==> src/rtl/multimult_lane_acc.sv <==
// multimult_lane_acc
//   Lane accumulator behind the SIMD multiplier array. Each accepted beat
//   carries four signed lane partial sums (12/12/12/9 bits). The block
//   sign-extends them and adds them into four saturating ACC_W-bit
//   accumulators. After cfg_len beats it loads the four dot products into a
//   valid/ready output register. A cfg_len of 0 counts as 1.
//
// Ports
//   CLK, RST   clock, synchronous active-high reset
//   clr        abort the partial group; a pending result is untouched
//   cfg_len    beats per group, latched on the first beat of a group
//   in_valid   input beat handshake (with in_ready)
//   in_ready   low only while the output register is full and not draining
//   Y          packed lanes L0=Y[11:0] L1=Y[23:12] L2=Y[35:24] L3=Y[44:36]
//   out_valid  output handshake (with out_ready)
//   out_ready
//   out_data   lane n result in [n*ACC_W +: ACC_W]
//   out_ovf    per-lane saturation flag for the reported group
//
// state   | meaning
// --------+------------------------------------------------------------
// S_IDLE  | no partial group; next accepted beat starts a new group
// S_ACCUM | group in progress; rem_q beats still to come

module multimult_lane_acc #(
   parameter int ACC_W = 20,
   parameter int CNT_W = 8
) (
   input  logic               CLK,
   input  logic               RST,
   input  logic               clr,
   input  logic [CNT_W-1:0]   cfg_len,
   input  logic               in_valid,
   output logic               in_ready,
   input  logic [44:0]        Y,
   output logic               out_valid,
   input  logic               out_ready,
   output logic [4*ACC_W-1:0] out_data,
   output logic [3:0]         out_ovf
);

   typedef enum logic {S_IDLE = 1'b0, S_ACCUM = 1'b1} state_t;

   localparam logic signed [ACC_W-1:0] SAT_MAX = {1'b0, {(ACC_W-1){1'b1}}};
   localparam logic signed [ACC_W-1:0] SAT_MIN = {1'b1, {(ACC_W-1){1'b0}}};

   state_t               state_q, state_d;
   logic [CNT_W-1:0]     rem_q, rem_d;
   logic signed [ACC_W-1:0] acc_q [4];
   logic signed [ACC_W-1:0] acc_d [4];
   logic [3:0]           ovf_q, ovf_d;
   logic                 out_valid_q, out_valid_d;
   logic [4*ACC_W-1:0]   out_data_q, out_data_d;
   logic [3:0]           out_ovf_q, out_ovf_d;

   logic signed [ACC_W:0]   lane_x [4];
   logic signed [ACC_W-1:0] base   [4];
   logic signed [ACC_W:0]   sum    [4];
   logic signed [ACC_W-1:0] sat_v  [4];
   logic [3:0]           clamp;
   logic [CNT_W-1:0]     len_eff;
   logic                 final_beat;
   logic                 accept;

   assign in_ready  = !RST && !(out_valid_q && !out_ready);
   assign out_valid = out_valid_q;
   assign out_data  = out_data_q;
   assign out_ovf   = out_ovf_q;

   assign len_eff    = (cfg_len == '0) ? CNT_W'(1) : cfg_len;
   assign final_beat = (state_q == S_IDLE) ? (len_eff == CNT_W'(1)) : (rem_q == CNT_W'(1));
   assign accept     = in_valid && in_ready && !clr;

   // One guard bit is enough: |lane| <= 2^11 <= 2^(ACC_W-1) since ACC_W >= 12.
   always_comb begin
      lane_x[0] = {{(ACC_W-11){Y[11]}}, Y[11:0]};
      lane_x[1] = {{(ACC_W-11){Y[23]}}, Y[23:12]};
      lane_x[2] = {{(ACC_W-11){Y[35]}}, Y[35:24]};
      lane_x[3] = {{(ACC_W-8){Y[44]}},  Y[44:36]};
      for (int n = 0; n < 4; n++) begin
         base[n]  = (state_q == S_ACCUM) ? acc_q[n] : '0;
         sum[n]   = {base[n][ACC_W-1], base[n]} + lane_x[n];
         clamp[n] = sum[n][ACC_W] ^ sum[n][ACC_W-1];
         if (clamp[n])
            sat_v[n] = sum[n][ACC_W] ? SAT_MIN : SAT_MAX;
         else
            sat_v[n] = sum[n][ACC_W-1:0];
      end
   end

   always_comb begin
      state_d     = state_q;
      rem_d       = rem_q;
      acc_d       = acc_q;
      ovf_d       = ovf_q;
      out_valid_d = out_valid_q;
      out_data_d  = out_data_q;
      out_ovf_d   = out_ovf_q;

      if (out_valid_q && out_ready)
         out_valid_d = 1'b0;

      if (clr) begin
         state_d = S_IDLE;
         rem_d   = '0;
         ovf_d   = '0;
         for (int n = 0; n < 4; n++) acc_d[n] = '0;
      end else if (accept) begin
         if (final_beat) begin
            for (int n = 0; n < 4; n++) begin
               out_data_d[n*ACC_W +: ACC_W] = sat_v[n];
               acc_d[n] = '0;
            end
            out_ovf_d   = ((state_q == S_IDLE) ? 4'b0 : ovf_q) | clamp;
            out_valid_d = 1'b1;
            ovf_d       = '0;
            rem_d       = '0;
            state_d     = S_IDLE;
         end else begin
            acc_d   = sat_v;
            ovf_d   = ((state_q == S_IDLE) ? 4'b0 : ovf_q) | clamp;
            rem_d   = ((state_q == S_IDLE) ? len_eff : rem_q) - CNT_W'(1);
            state_d = S_ACCUM;
         end
      end
   end

   always_ff @(posedge CLK) begin
      if (RST) begin
         state_q     <= S_IDLE;
         rem_q       <= '0;
         ovf_q       <= '0;
         out_valid_q <= 1'b0;
         out_data_q  <= '0;
         out_ovf_q   <= '0;
         for (int n = 0; n < 4; n++) acc_q[n] <= '0;
      end else begin
         state_q     <= state_d;
         rem_q       <= rem_d;
         ovf_q       <= ovf_d;
         out_valid_q <= out_valid_d;
         out_data_q  <= out_data_d;
         out_ovf_q   <= out_ovf_d;
         for (int n = 0; n < 4; n++) acc_q[n] <= acc_d[n];
      end
   end

endmodule

==> config.mk <==
export PLATFORM = ihp-sg13g2
export DESIGN_NAME = multimult_lane_acc
export DESIGN_NICKNAME = d
export VERILOG_FILES = /design/src/rtl/multimult_lane_acc.sv
export SDC_FILE = /design/constraint.sdc
export NUM_CORES = 1
export LEC_CHECK = 0
export ABC_CLOCK_PERIOD_IN_PS = 2050
export BUFFER_PORTS_ARGS = -buffer_cell sg13g2_buf_2
export CAP_MARGIN = 20
export CORE_MARGIN = 35
export CORE_UTILIZATION = 55
export DETAILED_ROUTE_END_ITERATION = 8
export GPL_ROUTABILITY_DRIVEN = 0
export PLACE_DENSITY = 0.8
export SLEW_MARGIN = 10
export SYNTH_ARGS = -nofsm -noshare
export SYNTH_HDL_FRONTEND = slang
export SYNTH_SLANG_ARGS = --single-unit
==> constraint.sdc <==
create_clock -name CLK -period 2.05 [get_ports CLK]
set_input_delay 0.3075 -clock CLK [delete_from_list [all_inputs] [get_ports CLK]]
set_output_delay 0.3075 -clock CLK [all_outputs]
set_load 0.02 [all_outputs]
; ---- Word-level counts from Yosys, hierarchy flattened
; Cells that the tools add are included.
[classes]
n_addsub = 5
n_reduce_logical = 12
eq_ne = 2
bitwise = 6
n_mux = 24
[ops]
columns = operator, count
row1 = 2-to-1 mux 20 bit, 12
row2 = 2-to-1 mux 80 bit, 1
row3 = adder 20 x 12 -> 21 bit, 3
row4 = 2-to-1 mux 8 bit, 3
row5 = adder 20 x 9 -> 21 bit, 1
row6 = "== test 8 x 1 -> 1 bit, second input constant", 2
row7 = logical NOT 8 bit, 1
row8 = 2-to-1 mux 4 bit, 2
row9 = "subtractor 8 x 1 -> 8 bit, second input constant", 1
row10 = 2-to-1 mux 1 bit, 6
row11 = logical AND 1 bit, 5
row12 = logical NOT 1 bit, 4
row13 = OR 4 bit, 1
row14 = XOR 1 bit, 4
row15 = AND reduction 3 bit, 1
row16 = OR reduction 2 bit, 1
row17 = inverter 1 bit, 1
[totals]
elab_cells = 59
in_bits = 58
out_inout_bits = 86
reg_bits = 178

; ---- Logic depth before layout (Yosys ltp)
; Gate-level depths: netlist of the first run.
[logic_depth]
ltp_word = 8
depth_mapped = 16
ltp_nobuf = 10

; ---- Least setup slack after synthesis of the first run
; OpenSTA, ideal clock, no wires.
[synth_path]
kind = input-to-reg
from = input Y[29]
to = register acc_q[29] (netlist bit)
setup_ps = 119
path_slack_ps = 181
arrival_ps = 1751
cell_stages = 16
path_buffers = 6
required_ps = 1931
path_cell_list = buf_2 -> a22oi_1 -> a21oi_1 -> a21o_2 -> buf_8 -> a21oi_2 -> a221oi_1 -> buf_4 -> or3_2 -> buf_8 -> and3_1 -> buf_2 -> buf_8 -> a21o_2 -> a22oi_1 -> inv_1
[synth_via]
elab_chain_cells = 4
elab_cells_between_ends = 5
classes_between = add/sub (1) / mux (3) / bitwise (1)
[synth_rtl]
columns = item, line_no
row1 = start: declaration, 35  ; input logic [44:0] Y,
row2 = adder 20 x 12 -> 21 bit (*), 82  ; sum[n] = {base[n][ACC_W-1], base[n]} + lane_x[n];
row3 = 2-to-1 mux 20 bit / XOR 1 bit (equally long branches), "85, 83"
row4 = 2-to-1 mux 20 bit (*), 84  ; if (clamp[n])
row5 = 2-to-1 mux 80 bit (*), 109  ; if (final_beat) begin
row6 = end: declaration, 49  ; logic signed [ACC_W-1:0] acc_q [4];
; Every way passes the cells marked *; elsewhere a longest branch is shown, timed or not.
; A chain may end at the register's enable or synchronous reset.

; ---- Worst setup path after layout of the first run
[layout_path]
from = register acc_q[24] (netlist bit)
to = register acc_q[34] (netlist bit)
[layout_via]
elab_chain_cells = 5
elab_cells_between_ends = 6
classes_between = add/sub (1) / mux (4) / bitwise (1)
[layout_rtl]
columns = item, line_no
row1 = 2-to-1 mux 20 bit (*), 81  ; base[n] = (state_q == S_ACCUM) ? acc_q[n] : '0;
row2 = adder 20 x 12 -> 21 bit (*), 82
row3 = 2-to-1 mux 20 bit / XOR 1 bit (equally long branches), "85, 83"
row4 = 2-to-1 mux 20 bit (*), 84
row5 = 2-to-1 mux 80 bit (*), 109
; Marks and branches as above.

==> results.cfg, run 1 <==
[timing]
fmax_mhz = 514
drv_fanout = 1
skew_ps = 23.6
worst_pin_slew_ps = 365
setup_viol = 0
finalHoldViolations = 0
fin_crit_sh_pct = 94.9
rsz0062_at_grt = no
relSlewSlack_pct = 85.4
final_max_slew_viol_count = 0
fin_ws_ps = 105
min_period_ps = 1940

[placement]
dp_cells = 2174
placed_cell_area_um2 = 26800
post-place-ws_ps = -12.6
dp_hpwl_um = 47800
port_buffers = 143

[detailed_routing]
antenna_left = 0
wirelength_um = 59600
viasPerCell = 6.24
wl_metal4_um = 3370
drc = 0
drt_iter0_drc = 993
post_drt_wl_per_cell_um = 26.5
wl_metal3_um = 25100
vias = 14023
metal2_length_um = 31100
firstDrtPassIters = 5

[clock_tree]
clk_latency_ps = 390
clock-sinks = 178
cts.clk_slew.worst_paths_ps = 30
clk_path_buf_depth = 3
htreeDepth = 5
clock-root-buffer = buf_8
cts_tree = built
cts_buffers = 49

[yosys]
netlist_area_um2 = 24800
syn_inst = 1884
synth_cell_types = 42
ys_warn_count = 1
synth_seq_area_share_pct = 35.1
avgSynthCellArea_um2 = 13.2
synth_seq_cells = 178

[floorplanning]
coreArea_um2 = 44100
die_height_um = 282
ios = 144
die_w_um = 282
dieArea_um2 = 79800
start_util_pct = 56.3
rows = 55
tap_cells = 0

[finish]
fin_cells = 2246
layout_common_cells = nor2_1 (246), o21ai_1 (226), nand2_1 (178), tiehi (178), buf_2 (178)
final_util_pct = 64.8
antenna_cells = 0
fin_area_um2 = 28600
area_growth_pct = 15.1
final_common_cell = nor2_1
nets = 2292
drive_gt1_share_pct = 13.1

[worst_setup_path]
crit_type = reg -> reg
cp-end-kind = register
cp_max_fo = 6
cp.required_ps = 2310
worst_setup_path_start_kind = register
arrival_ps = 2200

[global_route]
antenna_found_initial = 0
grt_max_degree = 17
grt_pass1_wl_um = 91500
grt_overflow = 0
first_global_vias = 13503
track_usage_pct = 9.49

[status]
status = finished with violations
violations = max-fanout violations

[power_and_ir_drop]
p_total_mw = 9.14
internal_power_mw = 7.41
seq_power_share_pct = 52.9
irDropWorstVdd_mv = 8.14
p_clk_share_pct = 38.6
combPwrFrac_pct = 8.5
p_leak_nw = 1120
power.switching_mw = 1.73
p_per_area_nw_per_um2 = 320
swShare_pct = 18.9

[flow_run]
drv_cap = 0

[min_path]
hold_path_class = in -> reg
what timing repair did:
action / in CTS / in global routing
hold buffers: 0 / 0
setup endpoints to repair: 1 / 81
setup buffers: 1 / 8
gates resized for setup: 0 / 23
pin swaps: 1 / 9
cell type report:
cell class	count	area [µm²]
fill	2313	15500
multi-input combinational	1401	13400
sequential	178	8720
timing repair buffer	371	3270
clock buffer	49	1500
tie	178	1290
inverter	55	310
clock inverter	14	76.2
synthesized netlist by cell type, drive strengths merged:
library cell / n / share of area [%]
a21o: 35 / 1.8
a21oi: 160 / 6.0
a221oi: 20 / 1.2
a22oi: 68 / 3.0
and2: 41 / 1.5
and3: 18 / 0.92
and4: 10 / 0.58
buf: 248 / 9.7
dfrbpq: 178 / 35
dlygate4sd2: 1 / 0.058
inv: 55 / 1.2
mux2: 7 / 0.51
nand2: 182 / 5.4
nand2b: 29 / 1.1
nand3: 60 / 2.2
nand3b: 13 / 0.66
nand4: 16 / 0.70
nor2: 251 / 7.4
nor2b: 20 / 0.73
nor3: 78 / 3.1
nor4: 24 / 1.3
o21ai: 226 / 8.3
or2: 27 / 0.99
or3: 12 / 0.62
or4: 7 / 0.42
tiehi: 1 / 0.029
xnor2: 68 / 4.0
xor2: 29 / 1.7
per-stage QoR:
step,hold slack [ps],setup TNS (ps)
after floorplan,275,0
after global placement,284,0
after detailed placement,290,-53.4
after CTS,92.6,0
after global routing,57.0,0
final,106,0
routing by layer:
metal   up-vias  GRT usage (%)  part of all wire (%)
Metal5        -              0                 0.017
Metal4        2          0.258                   5.7
Metal3      635           14.4                    42
Metal2     6356           24.3                    52
Metal1     7030              -                     -
cells by family after synthesis:
| family | Yosys count | share of synthesized area [%] |
|---|---|---|
| other | 1 | 0.0292 |
| AO/OA/AOI/OAI | 509 | 20.2 |
| multiplexers | 7 | 0.512 |
| flip-flops | 178 | 35.1 |
| XOR/XNOR | 97 | 5.67 |
| buffers and inverters | 304 | 11.0 |
| AND/OR/NAND/NOR | 788 | 27.5 |
power by group through the flow:
stage	sequential [mW]	combinational, mW	clock, mW
global route	4.84	0.856	3.71
CTS	4.83	0.752	3.55
floorplan	4.84	0.606	0
detailed placement	4.88	0.744	0
global placement	4.87	0.726	0
finish	4.84	0.779	3.52
worst max-delay path, cell delays in order, from the launching register on:
cell and delay, ps:
dfrbpq_1 250, nor2_1 70, a221oi_1 170, buf_2 150, nand2_1 100, o21ai_1 110, a221oi_1 130, o21ai_1 220
buf_2 150, mux2_1 160, o21ai_1 120, a21oi_2 100, o21ai_1 100
registers in the layout, indices dropped and copies added (netlist names):
signal     cells
ovf_q          4
out_data      80
out_ovf        4
acc_q         80
out_valid      1
rem_q          8
state_q        1
worst paths after layout:
kind	startpoint	end	slack, ps	cells after the start
worst min register to register	out_data[78]$_SDFFE_PP0P_	out_data[78]$_SDFFE_PP0P_	290	2
worst max-delay path	acc_q[24]$_SDFFE_PP0P_	acc_q[34]$_SDFFE_PP0P_	110	12
worst max register to register	acc_q[24]$_SDFFE_PP0P_	acc_q[34]$_SDFFE_PP0P_	110	12
worst min-delay path	RST	out_data[62]$_SDFFE_PP0P_	110	2
(Power assumes the default switching activity.)
==> inputs of run 2 (changes only) <==
CORE_UTILIZATION = 47   (was 55)
PLACE_DENSITY = 0.7   (was 0.8)
==> run 2 against run 1 <==
- the run still ends with max-fanout violations unresolved
- die area is 13% higher
- sequential power hardly changed
- clock power hardly changed
- critical path depth is 1 higher
- critical path type unchanged
- worst hold slack better by 37 ps
- clock skew is 17 ps lower
==> results.cfg, run 2 (synthesis results as in run 1) <==
[clock_tree]
cts_hold_buf = 0
cts_tree = built
clk_latency_ps = 380
htreeDepth = 5
clock-sinks = 178
clock-root-buffer = buf_8
cts.clk_slew.worst_paths_ps = 30
cts_buffers = 49
clk_path_buf_depth = 3

[finish]
layout_common_cells = nor2_1 (246), o21ai_1 (226), buf_1 (181)
antenna_cells = 0
final_common_cell = nor2_1
fin_cells = 2251
drive_gt1_share_pct = 12.9
nets = 2297
fill_cells = 3080
area_growth_pct = 15.1

[power_and_ir_drop]
p_leak_nw = 1590
p_clk_share_pct = 38.6
power.switching_mw = 1.73
internal_power_mw = 7.40
p_per_area_nw_per_um2 = 320
combPwrFrac_pct = 8.4
p_total_mw = 9.13
seq_power_share_pct = 52.9
irDropWorstVdd_mv = 7.24
swShare_pct = 19.0

[timing]
worst_pin_slew_ps = 305
setup_viol = 0
final_max_slew_viol_count = 0
skew_ps = 6.11
fin_crit_sh_pct = 93.3
finalHoldViolations = 0
fmax_mhz = 523
min_period_ps = 1910
hold_ws_ps = 143
drv_fanout = 1
relSlewSlack_pct = 87.8
setup-tns-final_ps = 0

[worst_setup_path]
reg2reg_slack_ps = 140
reg2regPathDepth = 13
rr_endpoint = out_data[12]$_SDFFE_PP0P_
crit_type = reg -> reg
cp_max_fo = 7
arrival_ps = 2160
crit_chain = buf_8 > buf_1 > and2_1 > nand4_1 > o21ai_1 > buf_1 > or4_1 > nand4_1 > buf_2 > o21ai_1 > or3_1 > and4_1 > a21oi_1
critical-path-max-stage-delay_ps = 220
r2r-start = state_q$_SDFFE_PP0P_
worst_setup_path_start_kind = register
cp_slowest_cell = dfrbpq_2
cp.required_ps = 2290
endpoint = out_data[12]$_SDFFE_PP0P_
cp-end-kind = register
startpoint = state_q$_SDFFE_PP0P_

[floorplanning]
ios = 144
start_util_pct = 47.7
dieArea_um2 = 89900
tap_cells = 0
coreArea_um2 = 52000
die_w_um = 300
die_height_um = 300
rows = 60

[global_route]
grt_max_degree = 17
first_global_vias = 13496
grt_pass1_wl_um = 91900
antenna_found_initial = 0
track_usage_pct = 8.57
grt_overflow = 0

[detailed_routing]
viasPerCell = 6.09
post_drt_wl_per_cell_um = 26.9
antenna_left = 0
drt_iter0_drc = 785
wirelength_um = 60500
drc = 0
firstDrtPassIters = 5
vias = 13717

[min_path]
hold_path_class = in -> reg

[status]
violations = max-fanout violations
status = finished with violations

[flow_run]
drv_cap = 0

[placement]
dp_cells = 2170
dp_hpwl_um = 48700
port_buffers = 143
## run 2: cell types whose count changed in the layout (fill, tap and decap cells not counted), moves of 2 or more
cell,previous run,this run
nor4_2,6,8
nor4_1,18,16
nor2b_2,2,0
buf_1,171,181
nor2b_1,18,20
buf_4,12,6
## run 2: worst min path at each step
stage                                   start                         to  slack (ps)  cells after the start
global route                              RST  out_data[26]$_SDFFE_PP0P_         110                      2
finish                                    RST  out_data[26]$_SDFFE_PP0P_         140                      2
global placement    out_data[78]$_SDFFE_PP0P_  out_data[78]$_SDFFE_PP0P_         280                      2
detailed placement  out_data[78]$_SDFFE_PP0P_  out_data[78]$_SDFFE_PP0P_         290                      2
floorplan               ovf_q[1]$_SDFFE_PP0P_      ovf_q[1]$_SDFFE_PP0P_         270                      2
CTS                                       RST  out_data[26]$_SDFFE_PP0P_         130                      2
## run 2: timing repair
item / CTS / global route
endpoints found under the setup margin: 0 / 134
setup buffers: 0 / 18
resized for setup: 0 / 20
## run 2: stage by stage
step	util [%]	worst slack [ps]	instance area, µm²
after CTS	54.5	23.8	28400
after floorplan	-	181	26100
final	54.9	138	28600
after global routing	54.9	-19.5	28600
after detailed placement	51.5	-35.4	26800
after global placement	51.5	-1.04	26800
## run 2: layout make-up
| type | instances | area (µm²) | share of cell area, % |
|---|---|---|---|
| Multi-Input combinational cell | 1401 | 13400 | 47.0 |
| Clock inverter | 14 | 76.2 | 0.267 |
| Inverter | 55 | 307 | 1.07 |
| Timing Repair Buffer | 376 | 3260 | 11.4 |
| Sequential cell | 178 | 8720 | 30.5 |
| Clock buffer | 49 | 1500 | 5.26 |
| Tie cell | 178 | 1290 | 4.52 |
## run 2: routing by layer
| metal | up-vias | wire, µm | GRT usage [%] | share of wire [%] |
|---|---|---|---|---|
| Metal1 | 7039 | - | - | - |
| Metal2 | 6257 | 31500 | 21.4 | 52 |
| Metal3 | 414 | 26400 | 13.5 | 44 |
| Metal4 | 7 | 2470 | 0.165 | 4.1 |
| Metal5 | - | 78 | 0 | 0.13 |
## run 2: critical path, delay by kind of cell, from the launching register on
family | cells | cell delay (ps)
AND/OR/NAND/NOR | 6 | 770
flip-flops | 1 | 220
buffers and inverters | 4 | 460
AO/OA/AOI/OAI | 3 | 350
## run 2: power by group through the flow
stage          sequential, mW  clock [mW]  combinational (mW)
2_1_floorplan            4.84           0               0.606
3_3_place_gp             4.87           0               0.733
3_5_place_dp             4.88           0               0.743
4_1_cts                  4.83        3.56               0.748
5_1_grt                  4.84        3.71               0.852
6_report                 4.83        3.53               0.770
==> inputs of run 3 (changes only) <==
--- a/config.mk
+++ b/config.mk
@@ -10,2 +10,4 @@
 export CAP_MARGIN = 20
+export CELL_PAD_IN_SITES_DETAIL_PLACEMENT = 1
+export CELL_PAD_IN_SITES_GLOBAL_PLACEMENT = 1
 export CORE_MARGIN = 35
@@ -14,3 +16,3 @@
 export GPL_ROUTABILITY_DRIVEN = 0
-export PLACE_DENSITY = 0.7
+export PLACE_DENSITY = 0.87
 export SLEW_MARGIN = 10
==> constraint.sdc (replaced) <==
create_clock -name CLK -period 2.05 [get_ports CLK]
set_input_delay 0.41 -clock CLK [delete_from_list [all_inputs] [get_ports CLK]]
set_output_delay 0.41 -clock CLK [all_outputs]
set_load 0.02 [all_outputs]
==> run 3 against run 2 <==
- the run still ends with max-fanout violations unresolved
- non-clock buffer count increased by 44
- worst hold slack improved by 150 ps
- cell count increased by 2.0%
- critical path depth decreased by 2
==> results.cfg, run 3 (synthesis results as in run 1) <==
[status]
status = finished with violations
violations = max-fanout violations

[detailed_routing]
drt_iter0_drc = 1011
wl_metal4_um = 3580
antenna_left = 0
firstDrtPassIters = 5
wirelength_um = 70800
drc = 0
metal2_length_um = 38400
post_drt_wl_per_cell_um = 30.9
wl_metal3_um = 28800
vias = 14744
viasPerCell = 6.42

[floorplanning]
rows = 60
dieArea_um2 = 89900
ios = 144
tap_cells = 0
die_w_um = 300
coreArea_um2 = 52000
die_height_um = 300
start_util_pct = 47.7

[global_route]
track_usage_pct = 9.89
grt_max_degree = 17
grt_overflow = 0
first_global_vias = 14738
grt_pass1_wl_um = 106000
antenna_found_initial = 0

[finish]
layout_common_cells = nor2_1 (246), o21ai_1 (226), buf_1 (204)
drive_gt1_share_pct = 13.8
antenna_cells = 0
nets = 2341
fill_cells = 3835
area_growth_pct = 17.2
fin_cells = 2295
final_common_cell = nor2_1

[worst_setup_path]
reg2reg_slack_ps = 60
rr_endpoint = acc_q[26]$_SDFFE_PP0P_
crit_type = reg -> reg
cp_max_fo = 7
cp.required_ps = 2300
cp-end-kind = register
reg2regPathDepth = 11
worst_setup_path_start_kind = register
arrival_ps = 2240
r2r-start = acc_q[25]$_SDFFE_PP0P_

[power_and_ir_drop]
seq_power_share_pct = 52.4
p_clk_share_pct = 38.6
internal_power_mw = 7.41
swShare_pct = 19.7
p_leak_nw = 1320
combPwrFrac_pct = 9.1
irDropWorstVdd_mv = 17.0
power.switching_mw = 1.82
p_per_area_nw_per_um2 = 317

[clock_tree]
clock-sinks = 178
clock-root-buffer = buf_8
cts_buffers = 49
htreeDepth = 5
cts_tree = built
clk_path_buf_depth = 3
cts.clk_slew.worst_paths_ps = 30
clk_latency_ps = 380

[timing]
fmax_mhz = 502
min_period_ps = 1990
hold_ws_ps = 291
drv_fanout = 1
worst_pin_slew_ps = 399
fin_crit_sh_pct = 97.2
skew_ps = 11.4
finalHoldViolations = 0
setup_viol = 0
final_max_slew_viol_count = 0
fin_ws_ps = 57.7
setup-tns-final_ps = 0
relSlewSlack_pct = 84.1

[placement]
dp_cells = 2215
post-place-ws_ps = -168
port_buffers = 143
dp_hpwl_um = 55200

[min_path]
min_to = out_data[15]$_SDFFE_PP0P_
min_from = out_data[15]$_SDFFE_PP0P_
hold_path_class = reg -> reg
hold-path-cell-count = 2

[flow_run]
drv_cap = 0
## run 3: cell types whose count changed in the layout (fill, tap and decap cells not counted), sizes merged
| cell | delta |
|---|---|
| buf | +44 |
## run 3: power groups by stage
stage | logic [mW] | clock network, mW | registers [mW]
after floorplan | 0.606 | 0 | 4.84
after global placement | 0.758 | 0 | 4.87
after detailed placement | 0.788 | 0 | 4.88
after CTS | 0.803 | 3.58 | 4.83
after global routing | 0.914 | 3.73 | 4.84
final | 0.837 | 3.56 | 4.84
## run 3: cell type report
type                    count  area [µm²]  share of cell area, %
clock inverters            14        76.2                  0.262
inverters                  55         310                   1.07
clock buffers              49        1500                   5.17
flip-flops and latches    178        8730                   30.0
repair buffers            420        3760                   12.9
tie cells                 178        1290                   4.44
multi-input cells        1401       13400                   46.1
## run 3: metrics by stage
step	util, %	power (mW)	area (µm²)
after global routing	55.9	9.49	29100
after detailed placement	52.4	5.67	27200
after global placement	52.4	5.63	27200
after CTS	55.5	9.22	28900
after floorplan	-	5.44	26100
final	55.9	9.24	29100
## run 3: how the worst max path moves through the flow
stage,start,endpoint,depth (start not counted)
after detailed placement,Y[1],acc_q[78]$_SDFFE_PP0P_,12
after global placement,Y[1],acc_q[78]$_SDFFE_PP0P_,12
after floorplan,Y[29],acc_q[29]$_SDFFE_PP0P_,16
after CTS,state_q$_SDFFE_PP0P_,acc_q[30]$_SDFFE_PP0P_,11
after global routing,state_q$_SDFFE_PP0P_,out_data[54]$_SDFFE_PP0P_,13
final,acc_q[25]$_SDFFE_PP0P_,acc_q[26]$_SDFFE_PP0P_,11
## run 3: routing by layer
metal   part of all wire [%]  GRT usage (%)  vias up
Metal5                     0              0        -
Metal4                   5.1          0.406        0
Metal3                    41           14.5      592
Metal2                    54           25.9     7023
Metal1                     -              -     7129
## run 3: timing repair
item | CTS | global route
pin swaps | 3 | 24
hold buffers | 0 | 0
setup endpoints to repair | 32 | 144
setup buffers | 3 | 15
resized for setup | 3 | 28
## run 3: worst max-delay path, stage by stage, from the launching register on
cell	delay, ps
dfrbpq_1	270
nand2_1	90
a221oi_1	200
buf_1	180
a21oi_2	90
a221oi_1	220
or3_2	210
a21oi_2	100
buf_4	130
o21ai_1	170
a22oi_1	110
nor2_1	90
